**src/rtl/uart_receiver.sv**
```systemverilog
// Serial receiver for btint column traffic: recovers 11-bit frames of interleaved (a,b) digit
// pairs and assembles four 8-digit elements into one column word with a one-cycle valid strobe.
module uart_receiver #(
   parameter int unsigned BIT_PERIOD = 10000000,
   parameter int unsigned CNT_W      = 24,
   parameter int unsigned ELEMENTS   = 4
) (
   input  logic        uart_receiver_clock,
   input  logic        uart_receiver_reset,
   input  logic        uart_receiver_input,
   output logic [31:0] uart_receiver_output_btint_a,
   output logic [31:0] uart_receiver_output_btint_b,
   output logic        uart_receiver_output_valid,
   output logic        uart_receiver_frame_error,
   output logic [1:0]  uart_receiver_column
);

   typedef enum logic [1:0] {IDLE, START, DATA, STOP} state_t;

   localparam logic [CNT_W-1:0] HALF_RELOAD = CNT_W'(BIT_PERIOD / 2 - 1);
   localparam logic [CNT_W-1:0] FULL_RELOAD = CNT_W'(BIT_PERIOD - 1);
   localparam logic [1:0]       LAST_ELEM   = 2'(ELEMENTS - 1);

   logic             sync1, rx_s;
   state_t           state, state_n;
   logic             armed, armed_n;
   logic [CNT_W-1:0] timer, timer_n;
   logic [2:0]       bit_idx, bit_idx_n;
   logic             stop_idx, stop_idx_n;
   logic [7:0]       data, data_n;
   logic             nib, nib_n;
   logic [1:0]       elem, elem_n;
   logic [31:0]      asm_a, asm_a_n, asm_b, asm_b_n;
   logic [31:0]      merged_a, merged_b;
   logic [31:0]      out_a, out_a_n, out_b, out_b_n;
   logic             valid, valid_n, ferr, ferr_n;
   logic [1:0]       column, column_n;
   logic [4:0]       pos;

   always_ff @(posedge uart_receiver_clock) begin
      if (uart_receiver_reset) begin
         sync1    <= 1'b1;
         rx_s     <= 1'b1;
         state    <= IDLE;
         armed    <= 1'b1;
         timer    <= '0;
         bit_idx  <= '0;
         stop_idx <= 1'b0;
         data     <= '0;
         nib      <= 1'b0;
         elem     <= '0;
         asm_a    <= '0;
         asm_b    <= '0;
         out_a    <= '0;
         out_b    <= '0;
         valid    <= 1'b0;
         ferr     <= 1'b0;
         column   <= '0;
      end else begin
         sync1    <= uart_receiver_input;
         rx_s     <= sync1;
         state    <= state_n;
         armed    <= armed_n;
         timer    <= timer_n;
         bit_idx  <= bit_idx_n;
         stop_idx <= stop_idx_n;
         data     <= data_n;
         nib      <= nib_n;
         elem     <= elem_n;
         asm_a    <= asm_a_n;
         asm_b    <= asm_b_n;
         out_a    <= out_a_n;
         out_b    <= out_b_n;
         valid    <= valid_n;
         ferr     <= ferr_n;
         column   <= column_n;
      end
   end

   always_comb begin
      state_n    = state;
      armed_n    = armed;
      timer_n    = (timer == '0) ? timer : timer - CNT_W'(1);
      bit_idx_n  = bit_idx;
      stop_idx_n = stop_idx;
      data_n     = data;
      nib_n      = nib;
      elem_n     = elem;
      asm_a_n    = asm_a;
      asm_b_n    = asm_b;
      out_a_n    = out_a;
      out_b_n    = out_b;
      valid_n    = 1'b0;
      ferr_n     = 1'b0;
      column_n   = column;
      pos        = '0;

      // Current frame merged into the assembly word: element e in byte (3-e), nibble nib.
      merged_a = asm_a;
      merged_b = asm_b;
      for (int unsigned m = 0; m < 4; m++) begin
         pos = {~elem, nib, m[1:0]};
         merged_a[pos] = data[{m[1:0], 1'b0}];
         merged_b[pos] = data[{m[1:0], 1'b1}];
      end

      unique case (state)
         IDLE: begin
            // After a break the line must return high before a new start is accepted.
            if (rx_s) begin
               armed_n = 1'b1;
            end else if (armed) begin
               state_n = START;
               timer_n = HALF_RELOAD;
            end
         end
         START: begin
            if (timer == '0) begin
               if (!rx_s) begin
                  state_n   = DATA;
                  bit_idx_n = '0;
                  timer_n   = FULL_RELOAD;
               end else begin
                  state_n = IDLE;
               end
            end
         end
         DATA: begin
            if (timer == '0) begin
               data_n[bit_idx] = rx_s;
               timer_n         = FULL_RELOAD;
               if (bit_idx == 3'd7) begin
                  state_n    = STOP;
                  stop_idx_n = 1'b0;
               end else begin
                  bit_idx_n = bit_idx + 3'd1;
               end
            end
         end
         STOP: begin
            if (timer == '0) begin
               if (!rx_s) begin
                  ferr_n  = 1'b1;
                  armed_n = 1'b0;
                  nib_n   = 1'b0;
                  elem_n  = '0;
                  asm_a_n = '0;
                  asm_b_n = '0;
                  state_n = IDLE;
               end else if (!stop_idx) begin
                  stop_idx_n = 1'b1;
                  timer_n    = FULL_RELOAD;
               end else begin
                  state_n = IDLE;
                  if (nib && elem == LAST_ELEM) begin
                     out_a_n  = merged_a;
                     out_b_n  = merged_b;
                     valid_n  = 1'b1;
                     column_n = column + 2'd1;
                     nib_n    = 1'b0;
                     elem_n   = '0;
                     asm_a_n  = '0;
                     asm_b_n  = '0;
                  end else begin
                     asm_a_n = merged_a;
                     asm_b_n = merged_b;
                     nib_n   = ~nib;
                     if (nib) elem_n = elem + 2'd1;
                  end
               end
            end
         end
         default: state_n = IDLE;
      endcase
   end

   assign uart_receiver_output_btint_a = out_a;
   assign uart_receiver_output_btint_b = out_b;
   assign uart_receiver_output_valid   = valid;
   assign uart_receiver_frame_error    = ferr;
   assign uart_receiver_column         = column;

endmodule

```
**config.mk**
```make
export PLATFORM = asap7
export DESIGN_NAME = uart_receiver
export DESIGN_NICKNAME = d
export VERILOG_FILES = /design/src/rtl/uart_receiver.sv
export SDC_FILE = /design/constraint.sdc
export NUM_CORES = 1
export LEC_CHECK = 0
export BUFFER_PORTS_ARGS = -buffer_cell BUFx2_ASAP7_75t_R
export CAP_MARGIN = 20
export CORE_ASPECT_RATIO = 0.6
export CORE_MARGIN = 2
export CORE_UTILIZATION = 45
export CORNER = BC
export CTS_BUF_LIST = BUFx4_ASAP7_75t_R
export DETAILED_ROUTE_END_ITERATION = 6
export PLACE_DENSITY = 0.67
export SLEW_MARGIN = 10
export SYNTH_ARGS = -nofsm -noshare
export SYNTH_HDL_FRONTEND = slang
export SYNTH_SLANG_ARGS = --single-unit
```
**constraint.sdc**
```tcl
# times in ps, capacitances in fF
create_clock -name uart_receiver_clock -period 220 [get_ports uart_receiver_clock]
set_clock_uncertainty 5 [all_clocks]
set_input_delay 44 -clock uart_receiver_clock [delete_from_list [all_inputs] [get_ports uart_receiver_clock]]
set_output_delay 44 -clock uart_receiver_clock [all_outputs]
set_load 10 [all_outputs]
```
==> results of run 1 <==
critical path, delay by kind of cell (launching register included):
family | cells | cell delay (ps)
and+or+nand+nor | 5 | 132
AOI/OAI and AO/OA | 1 | 10
buffers and inverters | 1 | 21
DFF | 1 | 42
kinds of logic after synthesis:
| family | after synthesis | synth area share |
|---|---|---|
| simple gates | 321 | 0.243 |
| compound gates | 250 | 0.262 |
| flops | 168 | 0.403 |
| buf+inv | 160 | 0.0768 |
| xor+xnor | 12 | 0.0158 |
cell type report:
cell class / instances / area, µm² / share of cell area
multi-input combinational: 585 / 64.9 / 0.463
clock inverter: 13 / 1.01 / 0.00717
inverter: 91 / 3.98 / 0.0284
timing repair buffer: 183 / 16.7 / 0.119
clock buffer: 19 / 1.94 / 0.0138
sequential: 168 / 49.0 / 0.349
tap: 92 / 2.68 / 0.0191
state kept, by name, indices dropped and copies added (netlist names), 2 cells and up:
register	cells
state	2
uart_receiver_column	2
asm_a	28
data	8
elem	2
asm_b	28
uart_receiver_output_btint_b	32
timer	24
bit_idx	3
uart_receiver_output_btint_a	32
power groups by stage:
stage | Combinational [W] | Clock (W) | Sequential, W
global route | 0.000992 | 0.000712 | 0.00129
global placement | 0.000855 | 0 | 0.00134
finish | 0.000964 | 0.000672 | 0.00129
floorplan | 0.000605 | 0 | 0.00135
CTS | 0.000880 | 0.000674 | 0.00129
detailed placement | 0.000856 | 0 | 0.00134
through the flow:
stage | instances | cell area (µm²)
after floorplan | 911 | 122
after CTS | 1136 | 137
after detailed placement | 1098 | 133
after global placement | 1098 | 133
after global routing | 1151 | 140
final | 1151 | 140
what timing repair did:
item,4_1_cts,5_1_grt
hold endpoints to repair,4,0
endpoints found under the setup margin,85,146
pin swaps,9,25
setup buffers,3,8
cloned,1,7
resized for setup,9,42
hold buffers,2,0
routing by layer:
metal / share of wire / track usage
M6: 0.0010 / 0
M7: 0 / 0
M2: 0.44 / 0.210
M5: 0.016 / 0.0127
M4: 0.12 / 0.0281
M3: 0.42 / 0.128
cell usage in the layout (no fill, tap or decap), types with 10 or more instances in the layout:
cell	instances
OA211x2_ASAP7_75t_R	71
AND4x1_ASAP7_75t_R	12
BUFx3_ASAP7_75t_R	84
INVx1_ASAP7_75t_R	91
AOI211x1_ASAP7_75t_R	61
OA21x2_ASAP7_75t_R	25
AND3x1_ASAP7_75t_R	31
NOR2x1_ASAP7_75t_R	10
AOI21x1_ASAP7_75t_R	64
AND2x2_ASAP7_75t_R	18
BUFx2_ASAP7_75t_R	71
BUFx4_ASAP7_75t_R	19
AO21x1_ASAP7_75t_R	20
OR3x1_ASAP7_75t_R	74
XNOR2x2_ASAP7_75t_R	11
BUFx6f_ASAP7_75t_R	27
DFFHQNx1_ASAP7_75t_R	167
NAND2x1_ASAP7_75t_R	20
OR2x2_ASAP7_75t_R	123
path summary, 6_finish.rpt:
kind	start	to	cells after the start
worst max register to register	timer[2]$_SDFF_PP0_	asm_a[30]$_SDFFE_PP0P_	7
worst min-delay path	uart_receiver_input	sync1$_SDFF_PP1_	3
worst max-delay path	timer[2]$_SDFF_PP0_	asm_a[30]$_SDFFE_PP0P_	7
worst min register to register	sync1$_SDFF_PP1_	rx_s$_SDFF_PP1_	1
==> results.toml, run 1 <==
[logic_synthesis]
synth.cell_area_um2 = 122
post_synthesis_net_count = 914
synth_largest_area_cell = "DFFHQNx1_ASAP7_75t_R"
ys_dominant_reg_cell = "DFFHQNx1_ASAP7_75t_R"
netlist_instances = 911
yosys_register_bits = 168
synth_seq_area_share = 0.403
post_synth_main_area_contributors = "DFFHQNx1_ASAP7_75t_R (40%), OR2x2_ASAP7_75t_R (8.8%), AOI211x1_ASAP7_75t_R (8.8%)"
synth.top_cell.area_share = 0.403
postSynth.asyncResetShare = 0
synth_most_common_cell = "DFFHQNx1_ASAP7_75t_R"
yosysUniqueCellTypes = 31
yosysWarnings = 1
synth_common_cells = "DFFHQNx1_ASAP7_75t_R (168), OR2x2_ASAP7_75t_R (123), INVx1_ASAP7_75t_R (91)"
postSynthAreaPerCell_um2 = 0.134

[floorplan]
dieArea_um2 = 422
io_pins = 71
initial_core_util = 0.463
fp.dieW_um = 25.2
die_h_um = 16.7
floorplan.rows = 46
core_region_area_um2 = 263

[sta]
report.final.hold_viol_count = 0
worst_slack_ps = -9.71
fin_setup_tns_ps = -531
setup_viol = 113
max-slew-margin-rel = 0.664
fmax_mhz = 4350
post-route-min-period_ps = 230
number_of_max_slew_violations_in_the_final_report = 0
hold-worst-slack_ps = 6.04
grt_setup_unrepaired = "true"
period_share = 1.04
worst_slew_pin_slew_ps = 107

[cts]
cts_tree = "built"
clock_latency_on_the_worst_skew_pair_ps = 59
cts-buffers-inserted = 17
cts_root_buffer = "BUFx4_ASAP7_75t_R"
clk_pin_slew_ps = 21
cts.sinks = 168
cts_htree_levels = 4
max-clock-path-buffers = 2

[cells_and_area]
diodes = 0
layout.core_utilization = 0.533
fill_cells = 1320
synthToLayoutAreaGrowth_pct = 15.3
final_nets = 1049
post_route_cells_drive_above_1_share = 0.461

[worst_setup_path]
critPathLaunchType = "register"
crit_path_top_delay_cell = "DFFHQNx1_ASAP7_75t_R"
criticalPathCategory = "register to register"
critical_path.max_fanout = 21
rrSetupSlack_ps = -10
critPathArrivalTime_ps = 270
crit_path_cell_trace = "AND4x2 -> AND4x2 -> NAND3x2 -> OR3x2 -> BUFx6f -> OR3x1 -> AOI21x1"
endpoint_kind = "register"
path_common_cell = "AND4x2_ASAP7_75t_R"
critPathMaxStageDelay_ps = 42
critPathRequiredTime_ps = 261

[detailed_routing]
drc = 0
dr_wl_m3_um = 1210
drtIter0Drc = 274
wl_per_cell_um = 2.48
route.m4.wl_um = 348
detail_route.wirelength_um = 2860
wl_m2_um = 1250
num_vias = 8956
antenna_left = 0
vias_per_cell = 7.78
drt_pass1_iterations = 4

[placement]
port_buffers = 70
place.gp.congestion = 0.570
detailed_place_hpwl_um = 1930
detailedPlace.worstSlack_ps = -16.3

[power_and_ir_drop]
swShare = 0.317
power.total_w = 0.00292
power_report.internal_total_w = 0.00200
power.ir.vdd_worst_v = 0.00687
cellPowerDensity_nw_per_um2 = 20800
switchingPower_w = 0.000925
clockPowerShare = 0.230
combinationalPowerShare = 0.330
leakage_nw = 101
sequentialPowerShare = 0.440

[worst_hold_path]
timing.hold.worst.class = "input pin to register"

[global_route]
grt_overflow_total = 0
groute.usage.overall = 0.0772
number_of_global_route_vias_before_repair = 7632
grt_max_degree = 58
grt_pass1_wl_um = 4200

[status]
failed_checks = "negative setup slack"
status = "finished with violations"

[flow_run]
max-cap-violations = 0
Power figures use the tool's default switching activity.
==> run 2, diff against run 1 <==
- CELL_PAD_IN_SITES_DETAIL_PLACEMENT: unset -> 2
- CELL_PAD_IN_SITES_GLOBAL_PLACEMENT: unset -> 2
- CORE_UTILIZATION: 45 -> 38
- PLACE_DENSITY: 0.67 -> unset
- PLACE_DENSITY_LB_ADDON: unset -> 0.1
==> results.toml, run 2 (synthesis results as in run 1) <==
[detailed_routing]
detail_route.wirelength_um = 3400
route.m4.wl_um = 260
wl_m2_um = 1570
drtIter0Drc = 182
drt_pass1_iterations = 4
num_vias = 9062
vias_per_cell = 7.83
antenna_left = 0
dr_wl_m3_um = 1510
drc = 0
wl_per_cell_um = 2.94

[global_route]
number_of_global_route_vias_before_repair = 8601
groute.usage.overall = 0.0847
grt_pass1_wl_um = 5150
grt_max_degree = 43
grt_overflow_total = 0

[cells_and_area]
post_route_cells_drive_above_1_share = 0.461
fill_cells = 1900
layout.cells.most_common = "DFFHQNx1_ASAP7_75t_R"
diodes = 0
synthToLayoutAreaGrowth_pct = 14.9
layout.cell_area.non_filler_um2 = 140
layout_common_cells = "DFFHQNx1_ASAP7_75t_R (167), OR2x2_ASAP7_75t_R (123), INVx1_ASAP7_75t_R (90), BUFx3_ASAP7_75t_R (85), OR3x1_ASAP7_75t_R (74)"
final_nets = 1049
layout.core_utilization = 0.450

[floorplan]
core_region_area_um2 = 311
io_pins = 71
initial_core_util = 0.392
floorplan.rows = 50
dieArea_um2 = 484
fp.dieW_um = 27.1
die_h_um = 17.9

[status]
failed_checks = "negative setup slack"
status = "finished with violations"

[sta]
worst_slew_pin_slew_ps = 103
max-slew-margin-rel = 0.677
fmax_mhz = 4320
fin_setup_tns_ps = -857
post-route-min-period_ps = 231
setup_viol = 136
hold-worst-slack_ps = 7.65
period_share = 1.05
number_of_max_slew_violations_in_the_final_report = 0
worst_slack_ps = -11.5
grt_setup_unrepaired = "true"
report.final.hold_viol_count = 0

[flow_run]
max-cap-violations = 0

[cts]
max-clock-path-buffers = 2
clk_pin_slew_ps = 21
clock_latency_on_the_worst_skew_pair_ps = 59
cts_root_buffer = "BUFx4_ASAP7_75t_R"
cts-buffers-inserted = 17
cts_htree_levels = 4
cts_tree = "built"
cts.sinks = 168

[placement]
place.gp.congestion = 0.577
port_buffers = 70
placement.cell_area_um2 = 133
detailed_place_hpwl_um = 2400

[worst_setup_path]
rrSetupSlack_ps = -11
critPathArrivalTime_ps = 280
critical_path.max_fanout = 8
critPathLaunchType = "register"
critPathRequiredTime_ps = 269
endpoint_kind = "register"
criticalPathCategory = "register to register"
r2r_start = "timer[2]$_SDFF_PP0_"
timing.reg2reg.worst_path_depth = 8
r2r_end = "asm_b[15]$_SDFFE_PP0P_"

[power_and_ir_drop]
cellPowerDensity_nw_per_um2 = 21100
power.ir.vdd_worst_v = 0.00679
leakage_nw = 99.0

[worst_hold_path]
timing.hold.worst.class = "input pin to register"
hold-path-endpoint = "timer[2]$_SDFF_PP0_"
holdCritStartpoint = "uart_receiver_reset"
min_delay_path_depth = 2
==> run 2: cell types whose count changed in the layout (fill, tap and decap cells not counted), sizes merged <==
cell | before | now
NAND3 | 7 | 6
==> run 2: final cells by class <==
cell class	instances	area [µm²]	area share
multi-input cells	584	64.4	0.461
well taps	100	2.92	0.0209
inverters	91	3.99	0.0286
repair buffers	184	16.6	0.119
flip-flops and latches	168	49.0	0.351
clock buffers	18	1.84	0.0131
clock inverters	13	1.01	0.00720
==> run 2: worst max-delay path: stages, from the launching register on <==
cell and delay [ps]:
DFFHQNx1_ASAP7_75t_R 43, AND4x2_ASAP7_75t_R 29, AND4x2_ASAP7_75t_R 34, BUFx6f_ASAP7_75t_R 17, AND5x2_ASAP7_75t_R 27, BUFx6f_ASAP7_75t_R 15
OA21x2_ASAP7_75t_R 24, OR2x2_ASAP7_75t_R 19, AOI21x1_ASAP7_75t_R 7
==> run 2: per-stage QoR <==
| stage | power [W] | cells | setup slack (ps) |
|---|---|---|---|
| after CTS | 0.00291 | 1150 | -9.81 |
| after floorplan | 0.00195 | 911 | -17.9 |
| after global placement | 0.00221 | 1103 | -17.0 |
| after detailed placement | 0.00223 | 1103 | -20.1 |
| final | 0.00295 | 1158 | -11.5 |
| after global routing | 0.00303 | 1158 | -16.4 |
==> run 2: timing repair <==
action / CTS / global route
setup endpoints to repair: 140 / 142
gates resized for setup: 30 / 8
hold buffers: 1 / 1
setup buffers: 7 / 7
endpoints found under the hold margin: 1 / 1
pin swaps: 8 / 24
cloned: 8 / 0
==> run 2: how the worst max path moves through the flow <==
stage | startpoint | cells after the start | slack (ps) | to
3_3_place_gp | timer[1]$_SDFF_PP0_ | 7 | -17 | asm_a[24]$_SDFFE_PP0P_
5_1_grt | timer[2]$_SDFF_PP0_ | 8 | -16 | asm_a[22]$_SDFFE_PP0P_
6_report | timer[2]$_SDFF_PP0_ | 8 | -11 | asm_b[15]$_SDFFE_PP0P_
3_5_place_dp | timer[1]$_SDFF_PP0_ | 7 | -20 | asm_a[21]$_SDFFE_PP0P_
2_1_floorplan | timer[0]$_SDFF_PP0_ | 7 | -18 | data[4]$_SDFFE_PP0P_
4_1_cts | timer[5]$_SDFF_PP0_ | 7 | -10 | asm_b[1]$_SDFFE_PP0P_
==> run 2: power breakdown <==
part / leakage (nW) / internal [W] / switching, W
registers: 27.6 / 0.00125 / 0.0000373
clock network: 2.07 / 0.000226 / 0.000440
logic: 69.4 / 0.000530 / 0.000466
total: 99.0 / 0.00201 / 0.000944
==> run 2: metal layers <==
metal,vias to the layer above,part of all wire,GRT usage
M6,0,0,0
M3,382,0.44,0.154
M2,5178,0.46,0.215
M1,3431,-,-
M7,-,0,0
M4,71,0.076,0.0288
M5,0,0.016,0.0155
